--- src/rtl/select_adder_pkg.sv ---
// Shared defaults, stage-count helper and the per-stage register bundle for the pipelined carry-select adder.
package select_adder_pkg;

   localparam int DEFAULT_WIDTH = 16;
   localparam int DEFAULT_BLOCK = 4;
   localparam int DEFAULT_SEG   = 2;
   localparam int MAX_WIDTH     = 64;

   function automatic int nstg(input int width, input int block, input int seg);
      return width / (block * seg);
   endfunction

   // Fields are sized for the widest supported datapath; instances use the low WIDTH bits.
   typedef struct packed {
      logic                 valid;
      logic                 carry;
      logic [MAX_WIDTH-1:0] sum;
      logic [MAX_WIDTH-1:0] a_skew;
      logic [MAX_WIDTH-1:0] b_skew;
   } stage_t;

endpackage

--- src/rtl/pipelined_select_adder_if.sv ---
// Valid/ready operand and result bundle of the pipelined carry-select adder.
interface pipelined_select_adder_if #(
   parameter int WIDTH = select_adder_pkg::DEFAULT_WIDTH
);
   logic             in_valid;
   logic             in_ready;
   logic [WIDTH-1:0] a;
   logic [WIDTH-1:0] b;
   logic             cin;
   logic             sub;
   logic             out_valid;
   logic             out_ready;
   logic [WIDTH-1:0] s;
   logic             cout;
   logic             ovf;

   modport master (
      output in_valid, a, b, cin, sub, out_ready,
      input  in_ready, out_valid, s, cout, ovf
   );

   modport slave (
      input  in_valid, a, b, cin, sub, out_ready,
      output in_ready, out_valid, s, cout, ovf
   );
endinterface

--- src/rtl/select_adder_block.sv ---
// One carry-select slice: sums for carry-in 0 and 1 are formed in parallel, the real carry picks one.
module select_adder_block
   import select_adder_pkg::*;
#(
   parameter int BLOCK = DEFAULT_BLOCK
) (
   input  logic [BLOCK-1:0] a,
   input  logic [BLOCK-1:0] b,
   input  logic             cin,
   output logic [BLOCK-1:0] s,
   output logic             cout
);

   logic [BLOCK:0] sum0;
   logic [BLOCK:0] sum1;

   assign sum0 = {1'b0, a} + {1'b0, b};
   assign sum1 = {1'b0, a} + {1'b0, b} + (BLOCK+1)'(1);

   assign {cout, s} = cin ? sum1 : sum0;

endmodule

--- src/rtl/pipelined_select_adder.sv ---
// Pipelined carry-select adder/subtractor, SEG slices per stage, global-stall valid/ready handshake.
// Signed overflow output is built only when SELECT_ADDER_OVF_EN is defined; otherwise ovf is tied to 0.
module pipelined_select_adder
   import select_adder_pkg::*;
#(
   parameter int WIDTH = DEFAULT_WIDTH,
   parameter int BLOCK = DEFAULT_BLOCK,
   parameter int SEG   = DEFAULT_SEG
) (
   input logic                    clk,
   input logic                    rst,
   pipelined_select_adder_if.slave bus
);

   localparam int SW   = BLOCK * SEG;
   localparam int NSTG = nstg(WIDTH, BLOCK, SEG);

   if ((WIDTH % SW) != 0 || WIDTH > MAX_WIDTH || NSTG < 1) begin : g_bad_cfg
      $error("pipelined_select_adder: WIDTH=%0d must be a nonzero multiple of BLOCK*SEG=%0d and <= %0d",
             WIDTH, SW, MAX_WIDTH);
   end

   stage_t st_q [NSTG];
   stage_t st_d [NSTG];
   logic   adv;

   // One global stall: every stage moves together whenever the output slot is free or being drained.
   assign adv          = !st_q[NSTG-1].valid || bus.out_ready;
   assign bus.in_ready = adv;
   assign bus.out_valid = st_q[NSTG-1].valid;
   assign bus.s        = st_q[NSTG-1].sum[WIDTH-1:0];
   assign bus.cout     = st_q[NSTG-1].carry;

`ifdef SELECT_ADDER_OVF_EN
   logic ovf_d;
   logic ovf_q;
`endif

   for (genvar k = 0; k < NSTG; k++) begin : g_stg
      logic [WIDTH-1:0] a_cur;
      logic [WIDTH-1:0] b_cur;
      logic [WIDTH-1:0] sum_cur;
      logic [WIDTH-1:0] sum_nxt;
      logic [SW-1:0]    seg_sum;
      logic             c_cur;
      logic             v_cur;

      if (k == 0) begin : g_src_in
         assign a_cur   = bus.a;
         assign b_cur   = bus.sub ? ~bus.b : bus.b;
         assign c_cur   = bus.sub | bus.cin;
         assign sum_cur = '0;
         assign v_cur   = bus.in_valid & adv;
      end else begin : g_src_reg
         assign a_cur   = st_q[k-1].a_skew[WIDTH-1:0];
         assign b_cur   = st_q[k-1].b_skew[WIDTH-1:0];
         assign c_cur   = st_q[k-1].carry;
         assign sum_cur = st_q[k-1].sum[WIDTH-1:0];
         assign v_cur   = st_q[k-1].valid;
      end

      // Each slice carry is its own net so the ripple through the stage stays acyclic per signal.
      for (genvar j = 0; j < SEG; j++) begin : g_seg
         logic ci;
         logic co;

         if (j == 0) begin : g_first
            assign ci = c_cur;
         end else begin : g_next
            assign ci = g_seg[j-1].co;
         end

         select_adder_block #(.BLOCK(BLOCK)) u_blk (
            .a    (a_cur[k*SW + j*BLOCK +: BLOCK]),
            .b    (b_cur[k*SW + j*BLOCK +: BLOCK]),
            .cin  (ci),
            .s    (seg_sum[j*BLOCK +: BLOCK]),
            .cout (co)
         );
      end

      // NOTE: the default copy comes first so every bit of sum_nxt is written on every pass (no latch).
      always_comb begin
         sum_nxt                = sum_cur;
         sum_nxt[k*SW +: SW]    = seg_sum;
      end

      assign st_d[k] = '{valid:  v_cur,
                         carry:  g_seg[SEG-1].co,
                         sum:    MAX_WIDTH'(sum_nxt),
                         a_skew: MAX_WIDTH'(a_cur),
                         b_skew: MAX_WIDTH'(b_cur)};

`ifdef SELECT_ADDER_OVF_EN
      if (k == NSTG-1) begin : g_ovf
         assign ovf_d = (a_cur[WIDTH-1] == b_cur[WIDTH-1]) && (sum_nxt[WIDTH-1] != a_cur[WIDTH-1]);
      end
`endif
   end

   // NOTE: data fields are cleared with the valid bits so S and cout read 0 straight out of reset.
   always_ff @(posedge clk or posedge rst) begin
      if (rst) begin
         for (int i = 0; i < NSTG; i++) begin
            st_q[i] <= '0;
         end
      end else if (adv) begin
         // NOTE: non-blocking so every stage samples its predecessor's pre-edge value.
         st_q <= st_d;
      end
   end

`ifdef SELECT_ADDER_OVF_EN
   always_ff @(posedge clk or posedge rst) begin
      if (rst) begin
         ovf_q <= 1'b0;
      end else if (adv) begin
         ovf_q <= ovf_d;
      end
   end

   assign bus.ovf = ovf_q;
`else
   assign bus.ovf = 1'b0;
`endif

endmodule

--- src/flat_wrapper.sv ---
// flat-port wrapper written by rule: the top's interface ports become plain ports
module pipelined_select_adder_flat import select_adder_pkg::*;
#(
   parameter int WIDTH = DEFAULT_WIDTH,
   parameter int BLOCK = DEFAULT_BLOCK,
   parameter int SEG   = DEFAULT_SEG
)
  (clk, rst, bus_in_valid, bus_a, bus_b, bus_cin, bus_sub, bus_out_ready, bus_in_ready, bus_out_valid, bus_s, bus_cout, bus_ovf);
  pipelined_select_adder_if #(.WIDTH(WIDTH)) bus_i ();
  input logic clk;
  input logic rst;
  input wire logic [$bits(bus_i.in_valid)-1:0] bus_in_valid;
  input wire logic [$bits(bus_i.a)-1:0] bus_a;
  input wire logic [$bits(bus_i.b)-1:0] bus_b;
  input wire logic [$bits(bus_i.cin)-1:0] bus_cin;
  input wire logic [$bits(bus_i.sub)-1:0] bus_sub;
  input wire logic [$bits(bus_i.out_ready)-1:0] bus_out_ready;
  output wire logic [$bits(bus_i.in_ready)-1:0] bus_in_ready;
  output wire logic [$bits(bus_i.out_valid)-1:0] bus_out_valid;
  output wire logic [$bits(bus_i.s)-1:0] bus_s;
  output wire logic [$bits(bus_i.cout)-1:0] bus_cout;
  output wire logic [$bits(bus_i.ovf)-1:0] bus_ovf;
  assign bus_i.in_valid = bus_in_valid;
  assign bus_i.a = bus_a;
  assign bus_i.b = bus_b;
  assign bus_i.cin = bus_cin;
  assign bus_i.sub = bus_sub;
  assign bus_i.out_ready = bus_out_ready;
  assign bus_in_ready = bus_i.in_ready;
  assign bus_out_valid = bus_i.out_valid;
  assign bus_s = bus_i.s;
  assign bus_cout = bus_i.cout;
  assign bus_ovf = bus_i.ovf;
  pipelined_select_adder #(.WIDTH(WIDTH), .BLOCK(BLOCK), .SEG(SEG)) u_core (.clk(clk), .rst(rst), .bus(bus_i));
endmodule
--- config.mk ---
export PLATFORM = asap7
export DESIGN_NAME = pipelined_select_adder_flat
export DESIGN_NICKNAME = d
export VERILOG_FILES = /design/src/rtl/select_adder_pkg.sv /design/src/rtl/pipelined_select_adder_if.sv /design/src/rtl/select_adder_block.sv /design/src/rtl/pipelined_select_adder.sv /design/src/flat_wrapper.sv
export SDC_FILE = /design/constraint.sdc
export NUM_CORES = 1
export LEC_CHECK = 0
export BUFFER_PORTS_ARGS = -buffer_cell BUFx2_ASAP7_75t_R
export CORE_ASPECT_RATIO = 0.75
export CORE_UTILIZATION = 40
export CORNER = WC
export CTS_BUF_LIST = BUFx2_ASAP7_75t_R BUFx4_ASAP7_75t_R BUFx8_ASAP7_75t_R
export CTS_CLUSTER_DIAMETER = 20
export DETAILED_ROUTE_END_ITERATION = 6
export PLACE_DENSITY = 0.61
export SYNTH_ARGS = -nofsm -noshare
export SYNTH_HDL_FRONTEND = slang
export SYNTH_HIERARCHICAL = 1
export SYNTH_MINIMUM_KEEP_SIZE = 0
export SYNTH_SLANG_ARGS = --single-unit
--- constraint.sdc ---
# times in ps, capacitances in fF
create_clock -name clk -period 530 [get_ports clk]
set_clock_uncertainty 10 [all_clocks]
set_input_delay 26.5 -clock clk [delete_from_list [all_inputs] [get_ports clk]]
set_output_delay 26.5 -clock clk [all_outputs]
set_load 1 [all_outputs]
# After elaboration in Yosys (flattened, before gate mapping)

Index checks and enable logic that the tools add are counted.

Memories kept: 0
Output and inout port bits: 20
Flip-flop bits (word level): 60
Memory bits (writable): 0
Memory bits (read-only): 0
Word-level logic and storage cells: 26
Bits in latches: 0

Equality and inequality tests: 0
Shift-type cells: 0
Bitwise operators: 3
$lt $le $gt $ge: 0
Divide/modulo/power cells: 0
Multipliers: 0
Add/sub/neg operators: 8
Reductions and logical operators: 2
Muxes and demuxes: 5

Operator list:

| operator                                     | count |
|---|---|
| adder 4 x 4 -> 5 bit                         | 4 |
| adder 5 x 1 -> 5 bit (second input constant) | 4 |
| 2-to-1 mux 5 bit                             | 4 |
| 2-to-1 mux 16 bit                            | 1 |
| NOT 16 bit                                   | 1 |
| bitwise AND 1 bit                            | 1 |
| zero test 1 bit                              | 1 |
| logical OR 1 bit                             | 1 |
| bitwise OR 1 bit                             | 1 |

# Depth between registers and ports, before layout

Gate-level depths: netlist (run 1).

Depth after elaboration: 6
Gate-level depth with buffers: 12
Gate-level depth less buffers: 10

# Cells and area by module

The synthesis (run 1) kept the hierarchy.

Modules (own cells, without submodules):

| module                 | area an instance (µm²) | seq. area each (µm²) | cells each | times used |
|---|---|---|---|---|
| pipelined_select_adder | 32.018                 | 16.680               | 213        | 1 |
| select_adder_block     | 3.120                  | 0.000                | 24         | 4 |

# Worst setup path after synthesis (run 1)

OpenSTA, ideal clock, no wires.

Path type: input -> register
Start: in bus_sub
End: reg u_core.st_q (netlist bit u_core/g_stg[1].sum_cur[6])
Stages: 12
Buffers on the path: 2
Data arrival time: 496.8 ps
Slack: -10.7 ps
Required time: 486.1 ps
Library setup time: 33.9 ps
Cells stage by stage: BUFx4f -> BUFx4f -> XOR2x2 -> XOR2x2 -> AND3x2 -> AO21x1 -> MAJx2 -> AND3x2 -> NOR3x1 -> XOR2x2 -> OA21x2 -> AO21x2

Word-level cells in the longest chain between the ends: 5
Elaborated cells between the ends (all ways): 8

RTL lines:

| item                            | line                                               | text |
|---|---|---|
| from (decl)                     | flat_wrapper.sv:16                                 | `input wire logic [$bits(bus_i.sub)-1:0] bus_sub;` |
| 2-to-1 mux 16 bit (*)           | pipelined_select_adder.sv:50                       | `assign b_cur = bus.sub ? ~bus.b : bus.b;` |
| via u_core.g_stg[0].b_cur[1]    | pipelined_select_adder.sv:41                       | `logic [WIDTH-1:0] b_cur;` |
| adder 4 x 4 -> 5 bit (*)        | select_adder_block.sv:17, select_adder_block.sv:18 |  |
| adder 5 x 1 -> 5 bit            | select_adder_block.sv:18                           | `assign sum1 = {1'b0, a} + {1'b0, b} + (BLOCK+1)'(1);` |
| 2-to-1 mux 5 bit (*)            | select_adder_block.sv:20                           | `assign {cout, s} = cin ? sum1 : sum0;` |
| via u_core.g_stg[0].g_seg[0].co | pipelined_select_adder.sv:65                       | `logic co;` |
| 2-to-1 mux 5 bit (*)            | select_adder_block.sv:20                           |  |
| via u_core.g_stg[0].seg_sum[6]  | pipelined_select_adder.sv:44                       | `logic [SW-1:0] seg_sum;` |
| to (signal assigned)            | pipelined_select_adder.sv:109                      | `st_q <= st_d;` |
| to (decl)                       | pipelined_select_adder.sv:23                       | `stage_t st_q [NSTG];` |

The timed path passes the listed nets; every way through them passes the cells marked *.
A chain may end at the register's enable or synchronous reset.

# Final worst setup path (run 1)

Start: reg u_core.st_q (netlist bit u_core/g_stg[1].b_cur[8])
End: reg u_core.st_q (netlist bit u_core/bus.s[14])

Word-level cells in the longest chain between the ends: 4

RTL lines:

| item                            | line |
|---|---|
| adder 4 x 4 -> 5 bit (*)        | select_adder_block.sv:17, select_adder_block.sv:18 |
| adder 5 x 1 -> 5 bit            | select_adder_block.sv:18 |
| 2-to-1 mux 5 bit (*)            | select_adder_block.sv:20 |
| via u_core.g_stg[1].g_seg[0].co | pipelined_select_adder.sv:65 |
| 2-to-1 mux 5 bit (*)            | select_adder_block.sv:20 |
| via u_core.g_stg[1].seg_sum[6]  | pipelined_select_adder.sv:44 |

Marked as above.

==> flow_metrics.py, run 1 <==
metrics = {
    "outcome": {
        "status": "complete, no violations",
    },
    "drt": {
        "drt_drc_violations_left": 0,
        "vias": 2972,
        "m3RoutedLength_um": 343,
        "drt_iter0_markers": 16,
        "drt_wl_cell_um": 1.55,
        "drt-pass1-iter-count": 3,
        "route.final.wire_length_um": 779,
        "m4RoutedLength_um": 77,
        "viasPerCell": 5.92,
        "drt.antenna.violating_nets": 0,
        "drt-m2-wl_um": 337,
    },
    "place": {
        "preCtsSetupSlack_ps": 4.27,
        "placed_area_um2": 51.4,
        "numPortBuffers": 56,
        "dpl.hpwl_um": 581,
        "global_placer_s_final_weighted_congestion": 0.523,
    },
    "critical_path": {
        "arrival_time_at_the_worst_endpoint_ps": 565,
        "worstReg2RegStart": "u_core/g_stg[1].b_cur[8]",
        "rrSetupSlack_ps": 10,
        "crit_path_max_incr_delay_ps": 105,
        "setup.worst_path.class": "reg2reg",
        "cpLargestDelayFamily": "compound AO/OA/AOI/OAI gates",
        "r2r_end": "u_core/bus.s[14]",
        "cp.buffers_inverters": 1,
        "crit_path_start": "u_core/g_stg[1].b_cur[8]",
        "cp-end-kind": "register",
        "critical_path_peak_fanout": 4,
        "cp_cell_sequence": "INVx2 > OA211x2 > OA31x2 > AO21x1 > MAJx2 > AND3x2 > NOR3x1 > XOR2x2 > OA21x2 > AO21x2",
        "worstRegToRegCells": 10,
        "slowest_stage": "DFFASRHQNx1_ASAP7_75t_R",
        "timing.critical_path.required_ps": 575,
        "element_type_at_the_critical_path_start": "register",
    },
    "pwr": {
        "pwr-share-clk_pct": 13.1,
        "power.internal_w": 0.000210,
        "power_density_over_the_cells_mw_per_mm2": 5800,
        "swShare_pct": 33.3,
        "sequential_share_of_power_pct": 35.0,
        "p_sw_w": 0.000105,
        "gate_power_share_pct": 51.9,
        "power.leakage_nw": 485,
        "max-vdd-ir-drop_uv": 1210,
    },
    "floorplan": {
        "rows": 33,
        "fp.dieH_um": 11.1,
        "die_area_um2": 158,
        "die_width_um": 14.2,
        "top_level_ports": 58,
        "start_util_pct": 41.1,
        "placeable_core_region_um2": 108,
    },
    "timing": {
        "grt_setup_unrepaired": "yes",
        "final_clock_period_utilization_by_the_worst_path_pct": 98.0,
        "timing_hold_violations_final": 0,
        "slew_violations": 0,
        "maxSlewHeadroom_pct": 17.9,
        "final_setup_tns_ps": 0,
        "final_critical_path_setup_slack_ps": 10.4,
        "timing.fmax_ghz": 1.92,
        "layout_min_cycle_time_ps": 520,
        "tightestPinTransition_ps": 263,
        "timing.final.setup_violations": 0,
    },
    "min_path": {
        "min_path_type": "in2reg",
        "hold_path.startpoint": "bus_a[10]",
        "hold-path-endpoint": "u_core/g_stg[1].a_cur[10]",
        "hold_path_depth": 4,
    },
    "global_route": {
        "grt.busiest_layer": "M2",
        "grt_max_degree": 45,
        "grt.total_usage_pct": 6.40,
        "first_pass_grt_wire_length_um": 1300,
        "globalRoutem2Util_pct": 15.8,
        "grt_pass1_vias": 2875,
        "global_route.overflow_total": 0,
        "grtUsagem4_pct": 2.64,
        "m3_usage_pct": 11.4,
    },
    "logic_synthesis": {
        "ys_seq_area_share_pct": 37.5,
        "synthTopCellsByArea": "DFFASRHQNx1_ASAP7_75t_R 37%, XOR2x2_ASAP7_75t_R 8.7%, OA21x2_ASAP7_75t_R 8.0%, XNOR2x2_ASAP7_75t_R 5.8%, INVx1_ASAP7_75t_R 5.6%",
        "syn_area_um2": 44.5,
        "post-synth-top-area-cell": "DFFASRHQNx1_ASAP7_75t_R",
        "synth_area_per_cell_um2": 0.144,
        "ys_warn_count": 37,
        "postSynthRegisterBits": 44,
        "synthesis.instances": 309,
        "post_synth_top_area_share_pct": 37.5,
        "yosysUniqueCellTypes": 28,
    },
    "layout": {
        "ff_latch_area_um2": 16.7,
        "multi_input_comb_area_um2": 23.7,
        "diodes": 0,
        "leading_cell_type_in_the_layout_fill_and_taps_excluded": "BUFx2_ASAP7_75t_R",
        "layout-area-overhead-vs-synth_pct": 22.3,
        "num-nets-final": 477,
        "layout-drive-gt1-share_pct": 53.4,
        "num-fill-cells": 606,
        "final_area_um2": 54.4,
        "most-common-layout-cells": "92 x BUFx2_ASAP7_75t_R, 50 x INVx1_ASAP7_75t_R, 44 x DFFASRHQNx1_ASAP7_75t_R, 44 x TIEHIx1_ASAP7_75t_R, 35 x OA21x2_ASAP7_75t_R",
    },
    "cts": {
        "skew_pair_late_insertion_delay_ps": 83,
        "clkSinkCount": 44,
        "cts.reportedPaths.clkPinSlew_ps": 40,
        "max-clock-path-buffers": 2,
        "cts_root_buf": "BUFx4_ASAP7_75t_R",
        "total_clock_buffers_created_by_cts": 5,
        "cts_tree": "built",
        "htreeDepth": 2,
    },
    "run": {
        "drv.max_cap_violation_count": 0,
    },
}
[tightest hold or removal path, cell delays in order]
cell and delay (ps):
BUFx2_ASAP7_75t_R 23, BUFx2_ASAP7_75t_R 26, OA21x2_ASAP7_75t_R 23, AO21x1_ASAP7_75t_R 26
[layout make-up]
type / instances / area share (%)
Multi-Input combinational cell: 189 / 43.6
Timing Repair Buffer: 92 / 12.4
Tap cell: 66 / 3.54
Clock buffer: 6 / 1.07
Inverter: 58 / 4.90
Clock inverter: 2 / 0.241
Sequential cell: 44 / 30.7
Tie cell: 45 / 3.62
[cell families (layout without fill, tap and decap cells)]
logic type	Yosys count	in the layout	share of synthesized area (%)
other	2	45	0.197
AOI/OAI and AO/OA	94	94	23.2
buffers and inverters	74	158	9.21
adders and majority gates	8	8	3.01
DFF	44	44	37.5
and+or+nand+nor	35	35	7.80
xor gates and xnor gates	52	52	19.1
[registers in the layout, summed over array words and instances (netlist names)]
name and count:
u_core/bus.cout 1, u_core/g_stg.sum_cur 8, u_core/g_stg.b_cur 8, u_core/bus.out_valid 1
u_core/g_stg.c_cur 1, u_core/g_stg.v_cur 1, u_core/g_stg.a_cur 8, u_core/bus.s 16
[synth_stat cells (all sizes together)]
| cell | number |
|---|---|
| TIEHI | 1 |
| AO22 | 4 |
| OAI21 | 16 |
| NOR3 | 4 |
| NAND2 | 5 |
| OR2 | 5 |
| AO21 | 31 |
| AND3 | 4 |
| FA | 4 |
| BUF | 16 |
| NOR2 | 1 |
| XNOR2 | 28 |
| XOR2 | 24 |
| MAJ | 4 |
| OR3 | 8 |
| INV | 58 |
| AND2 | 8 |
| OA211 | 4 |
| OA31 | 4 |
| OA21 | 35 |
| TIELO | 1 |
| DFFASRHQN | 44 |
[per-stage QoR]
step	hold WS (ps)	power, W	instances	util [%]
floorplan	39.8	0.000246	352	-
global placement	63.6	0.000272	464	47.5
detailed placement	64.4	0.000273	464	47.5
CTS	0.830	0.000317	499	50.0
global route	1.68	0.000329	502	50.3
finish	2.68	0.000316	502	50.3
[power by group through the flow]
stage	Sequential (W)	Clock, W	Combinational [W]
after detailed placement	0.000112	0	0.000161
after global routing	0.000112	0.0000439	0.000173
after global placement	0.000112	0	0.000160
after floorplan	0.000111	0	0.000135
final	0.000110	0.0000414	0.000164
after CTS	0.000110	0.0000423	0.000164
[per-layer routing]
| metal | part of all wire, % | vias to the layer above |
|---|---|---|
| M4 | 9.9 | 34 |
| M3 | 44 | 129 |
| M2 | 43 | 1650 |
| M6 | 0 | 0 |
| M5 | 2.6 | 0 |
| M7 | 0 | - |
| M1 | - | 1159 |
[how the worst max path moves through the flow]
| stage | depth (start not counted) | slack (ps) | end |
|---|---|---|---|
| after floorplan | 12 | 6 | u_core/g_stg[1].sum_cur[6] |
| after global placement | 10 | 14 | u_core/bus.s[14] |
| after detailed placement | 10 | 4 | u_core/bus.s[14] |
| after CTS | 10 | 3 | u_core/bus.s[14] |
| after global routing | 10 | -3 | u_core/bus.s[14] |
| final | 10 | 10 | u_core/bus.s[14] |
[repair_timing]
action	in CTS	in global routing
endpoints found under the setup margin	1	5
gates resized for setup	2	4
setup buffers	1	3
pin swaps	0	1
endpoints found under the hold margin	50	0
hold buffers	26	0
Note: power is estimated with default switching activity, not from simulation.
==> inputs of run 2 (changes only) <==
--- a/config.mk
+++ b/config.mk
@@ -7,6 +7,7 @@
 export LEC_CHECK = 0
 export BUFFER_PORTS_ARGS = -buffer_cell BUFx2_ASAP7_75t_R
 export CORE_ASPECT_RATIO = 0.75
+export CORE_MARGIN = 1.5
 export CORE_UTILIZATION = 40
 export CORNER = WC
 export CTS_BUF_LIST = BUFx2_ASAP7_75t_R BUFx4_ASAP7_75t_R BUFx8_ASAP7_75t_R
==> flow_metrics.py, run 2 (synthesis results as in run 1) <==
metrics = {
    "outcome": {
        "status": "complete, no violations",
    },
    "timing": {
        "slew_violations": 0,
        "maxSlewHeadroom_pct": 18.3,
        "tightestPinTransition_ps": 261,
        "timing.final.setup_violations": 0,
        "grt_setup_unrepaired": "yes",
        "final_clock_period_utilization_by_the_worst_path_pct": 97.7,
        "layout_min_cycle_time_ps": 518,
        "timing_hold_violations_final": 0,
        "whs_ps": 2.98,
        "timing.fmax_ghz": 1.93,
        "final_setup_tns_ps": 0,
    },
    "drt": {
        "m3RoutedLength_um": 332,
        "vias": 2915,
        "drt_drc_violations_left": 0,
        "drt-m2-wl_um": 368,
        "drt.antenna.violating_nets": 0,
        "drt_iter0_markers": 68,
        "m4RoutedLength_um": 65,
        "drt_wl_cell_um": 1.61,
        "route.final.wire_length_um": 803,
        "viasPerCell": 5.84,
        "drt-pass1-iter-count": 3,
    },
    "floorplan": {
        "top_level_ports": 58,
        "die_area_um2": 184,
        "placeable_core_region_um2": 108,
        "start_util_pct": 41.1,
        "fp.dieH_um": 12.1,
        "rows": 33,
        "die_width_um": 15.2,
    },
    "pwr": {
        "power.leakage_nw": 482,
        "max-vdd-ir-drop_uv": 1370,
        "power_density_over_the_cells_mw_per_mm2": 5810,
    },
    "cts": {
        "cts_tree": "built",
        "total_clock_buffers_created_by_cts": 5,
        "max-clock-path-buffers": 2,
        "cts_root_buf": "BUFx4_ASAP7_75t_R",
        "clkSinkCount": 44,
        "skew_pair_late_insertion_delay_ps": 83,
        "htreeDepth": 2,
        "cts.reportedPaths.clkPinSlew_ps": 40,
    },
    "min_path": {
        "min_path_type": "in2reg",
    },
    "layout": {
        "layout-area-overhead-vs-synth_pct": 21.9,
        "num-fill-cells": 605,
        "most-common-layout-cells": "88 x BUFx2_ASAP7_75t_R, 50 x INVx1_ASAP7_75t_R, 44 x DFFASRHQNx1_ASAP7_75t_R, 44 x TIEHIx1_ASAP7_75t_R, 35 x OA21x2_ASAP7_75t_R",
        "leading_cell_type_in_the_layout_fill_and_taps_excluded": "BUFx2_ASAP7_75t_R",
        "final_area_um2": 54.2,
        "diodes": 0,
        "max_ffs_per_register": 16,
        "layout-drive-gt1-share_pct": 53.3,
        "num-nets-final": 474,
    },
    "global_route": {
        "first_pass_grt_wire_length_um": 1310,
        "global_route.overflow_total": 0,
        "grt.total_usage_pct": 5.39,
        "grt_pass1_vias": 2738,
        "grt_max_degree": 45,
    },
    "critical_path": {
        "timing.critical_path.required_ps": 575,
        "critical_path_peak_fanout": 4,
        "element_type_at_the_critical_path_start": "register",
        "arrival_time_at_the_worst_endpoint_ps": 563,
        "cp-end-kind": "register",
        "setup.worst_path.class": "reg2reg",
    },
    "place": {
        "dpl.hpwl_um": 592,
        "numPortBuffers": 56,
        "global_placer_s_final_weighted_congestion": 0.505,
        "placed_area_um2": 51.4,
    },
    "run": {
        "drv.max_cap_violation_count": 0,
    },
}
## run 2: cell count changes in the layout (fill, tap and decap cells not counted), sizes merged
| cell | delta |
|---|---|
| BUF | -4 |
| INV | +1 |
## run 2: path summary, 6_finish.rpt
| check | startpoint | to | slack (ps) | cells after the start |
|---|---|---|---|---|
| max | u_core/g_stg[1].b_cur[8] | u_core/bus.s[14] | 12 | 10 |
| min | bus_a[10] | u_core/g_stg[1].a_cur[10] | 3 | 4 |
| max reg2reg | u_core/g_stg[1].b_cur[8] | u_core/bus.s[14] | 12 | 10 |
| min reg2reg | u_core/g_stg[1].v_cur | u_core/bus.out_valid | 73 | 1 |
| max in group asynchronous | rst | u_core/bus.s[14] | 345 | 4 |
| min in group asynchronous | rst | u_core/bus.s[9] | 15 | 3 |
## run 2: power by group
group / internal, W / switching (W) / total [W]
registers: 0.000101 / 0.00000961 / 0.000110
logic: 0.0000934 / 0.0000697 / 0.000163
clock network: 0.0000152 / 0.0000261 / 0.0000413
## run 2: per-stage QoR
stage	instances	utilization, %	worst slack (ps)	power, W
2_1_floorplan	352	-	5.73	0.000246
3_3_place_gp	463	47.4	14.1	0.000272
3_5_place_dp	463	47.4	9.80	0.000273
4_1_cts	497	49.9	5.84	0.000316
5_1_grt	499	50.1	-1.06	0.000329
6_report	499	50.1	12.0	0.000315
## run 2: critical path, stage by stage, from the launching register on
cell and delay (ps):
DFFASRHQNx1_ASAP7_75t_R 105, INVx2_ASAP7_75t_R 25, OA211x2_ASAP7_75t_R 49, OA31x2_ASAP7_75t_R 47, AO21x1_ASAP7_75t_R 29, MAJx2_ASAP7_75t_R 39, AND3x2_ASAP7_75t_R 50, NOR3x1_ASAP7_75t_R 27
XOR2x2_ASAP7_75t_R 52, OA21x2_ASAP7_75t_R 30, AO21x2_ASAP7_75t_R 25
## run 2: cell type report
type	count	area (um2)	area share, %
Sequential cell	44	16.7	30.8
Clock buffer	5	0.510	0.941
Inverter	58	2.67	4.92
Tap cell	66	1.92	3.55
Multi-Input combinational cell	189	23.8	43.8
Timing Repair Buffer	89	6.50	12.0
Tie cell	45	1.97	3.63
Clock inverter	3	0.219	0.403
## run 2: what timing repair did
item                                    in CTS  in global routing
setup buffers                                0                  2
endpoints found under the setup margin       0                  4
hold buffers                                26                  0
hold endpoints to repair                    52                  0
gates resized for setup                      0                  7
## run 2: layer usage
layer | part of all wire, % | global-route usage [%] | vias to the layer above
M4 | 8.1 | 2.25 | 31
M2 | 46 | 13.6 | 1633
M6 | 0 | 0 | 0
M3 | 41 | 8.92 | 99
M5 | 4.6 | 1.91 | 0
M7 | 0 | 0 | -
M1 | - | - | 1152
==> inputs of run 3 (changes only) <==
--- a/config.mk
+++ b/config.mk
@@ -10,7 +10,6 @@
 export CORE_MARGIN = 1.5
 export CORE_UTILIZATION = 40
 export CORNER = WC
-export CTS_BUF_LIST = BUFx2_ASAP7_75t_R BUFx4_ASAP7_75t_R BUFx8_ASAP7_75t_R
 export CTS_CLUSTER_DIAMETER = 20
 export DETAILED_ROUTE_END_ITERATION = 6
 export PLACE_DENSITY = 0.61
==> flow_metrics.py, run 3 (synthesis results as in run 1) <==
metrics = {
    "outcome": {
        "status": "complete, no violations",
    },
    "cts": {
        "cts_tree": "built",
        "skew_pair_late_insertion_delay_ps": 83,
        "htreeDepth": 2,
        "total_clock_buffers_created_by_cts": 5,
        "cts.reportedPaths.clkPinSlew_ps": 40,
        "cts_root_buf": "BUFx4_ASAP7_75t_R",
        "clkSinkCount": 44,
        "max-clock-path-buffers": 2,
    },
    "layout": {
        "most-common-layout-cells": "88 x BUFx2_ASAP7_75t_R, 50 x INVx1_ASAP7_75t_R, 44 x DFFASRHQNx1_ASAP7_75t_R, 44 x TIEHIx1_ASAP7_75t_R, 35 x OA21x2_ASAP7_75t_R",
        "final_core_utilization_pct": 50.4,
        "max_ffs_per_register": 16,
        "diodes": 0,
        "leading_cell_type_in_the_layout_fill_and_taps_excluded": "BUFx2_ASAP7_75t_R",
        "layout-area-overhead-vs-synth_pct": 22.5,
        "layout-drive-gt1-share_pct": 53.3,
        "num-nets-final": 474,
    },
    "timing": {
        "final_clock_period_utilization_by_the_worst_path_pct": 97.5,
        "timing_hold_violations_final": 0,
        "grt_setup_unrepaired": "yes",
        "timing.final.setup_violations": 0,
        "maxSlewHeadroom_pct": 18.6,
        "whs_ps": 2.96,
        "final_setup_tns_ps": 0,
        "timing.fmax_ghz": 1.93,
        "slew_violations": 0,
        "layout_min_cycle_time_ps": 517,
        "tightestPinTransition_ps": 260,
    },
    "global_route": {
        "grt.total_usage_pct": 5.38,
        "grt_max_degree": 45,
        "first_pass_grt_wire_length_um": 1300,
        "global_route.overflow_total": 0,
        "grt_pass1_vias": 2739,
    },
    "critical_path": {
        "critical_path_peak_fanout": 4,
        "cp-end-kind": "register",
        "setup.worst_path.class": "reg2reg",
        "timing.critical_path.required_ps": 576,
        "arrival_time_at_the_worst_endpoint_ps": 563,
        "element_type_at_the_critical_path_start": "register",
    },
    "pwr": {
        "max-vdd-ir-drop_uv": 1430,
        "power_density_over_the_cells_mw_per_mm2": 5990,
        "power.leakage_nw": 489,
    },
    "drt": {
        "vias": 2946,
        "drt_wl_cell_um": 1.62,
        "drt-pass1-iter-count": 3,
        "drt_iter0_markers": 66,
        "drt_drc_violations_left": 0,
        "route.final.wire_length_um": 807,
        "drt.antenna.violating_nets": 0,
        "viasPerCell": 5.90,
    },
    "floorplan": {
        "die_area_um2": 184,
        "fp.dieH_um": 12.1,
        "placeable_core_region_um2": 108,
        "rows": 33,
        "die_width_um": 15.2,
        "top_level_ports": 58,
        "start_util_pct": 41.1,
    },
    "place": {
        "global_placer_s_final_weighted_congestion": 0.505,
        "dpl.hpwl_um": 592,
        "numPortBuffers": 56,
    },
    "min_path": {
        "min_path_type": "in2reg",
    },
    "run": {
        "drv.max_cap_violation_count": 0,
    },
}
==> run 3: cell count changes in the layout (fill, tap and decap cells not counted) <==
cell / delta
BUFx10_ASAP7_75t_R: +2
INVx2_ASAP7_75t_R: -2
==> run 3: metrics by stage <==
stage	instance area, um2	worst slack [ps]	total power, W	instances
detailed placement	51.4	9.80	0.000273	463
global placement	51.4	14.1	0.000272	463
finish	54.5	13.0	0.000326	499
global route	54.5	-1.27	0.000341	499
CTS	54.3	5.06	0.000328	497
floorplan	46.6	5.73	0.000246	352
==> run 3: worst max-delay path: stages, from the launching register on <==
cell and delay (ps):
DFFASRHQNx1_ASAP7_75t_R 105, INVx2_ASAP7_75t_R 25, OA211x2_ASAP7_75t_R 49, OA31x2_ASAP7_75t_R 47, AO21x1_ASAP7_75t_R 30, MAJx2_ASAP7_75t_R 39, AND3x2_ASAP7_75t_R 50, NOR3x1_ASAP7_75t_R 27
XOR2x2_ASAP7_75t_R 52, OA21x2_ASAP7_75t_R 30, AO21x2_ASAP7_75t_R 25
==> run 3: routing by layer <==
metal / global-route usage, % / part of all wire (%) / routed length, um / vias to the layer above
M3: 8.92 / 42 / 335 / 112
M5: 1.91 / 4.6 / 37 / 0
M7: 0 / 0 / 0 / -
M1: - / - / - / 1153
M6: 0 / 0 / 0 / 0
M2: 13.6 / 45 / 363 / 1650
M4: 2.25 / 8.7 / 70 / 31
==> run 3: area by class of cell <==
cell class                 count  area (um2)
multi-input combinational    189        23.8
clock buffer                   7       0.919
sequential                    44        16.7
clock inverter                 1       0.102
timing repair buffer          89        6.50
inverter                      58        2.67
tap                           66        1.92
fill                         602        53.7
tie                           45        1.97
==> run 3: final timing paths <==
path,from,end,slack (ps),cells after the start
worst max-delay path,u_core/g_stg[1].b_cur[8],u_core/bus.s[14],13,10
worst min-delay path,bus_a[10],u_core/g_stg[1].a_cur[10],3,4
worst max register to register,u_core/g_stg[1].b_cur[8],u_core/bus.s[14],13,10
worst min register to register,u_core/g_stg[1].v_cur,u_core/bus.out_valid,73,1
max in group asynchronous,rst,u_core/g_stg[1].b_cur[9],345,4
min in group asynchronous,rst,u_core/bus.s[9],15,3
==> run 3: power breakdown <==
group / internal, W / switching (W)
registers: 0.000101 / 0.00000958
clock network: 0.0000267 / 0.0000262
logic: 0.0000934 / 0.0000696
total: 0.000221 / 0.000105
==> run 3: what timing repair did <==
action / in CTS / in global routing
setup buffers: 0 / 2
endpoints found under the setup margin: 0 / 4
gates resized for setup: 0 / 7
endpoints found under the hold margin: 52 / 0
hold buffers: 26 / 0
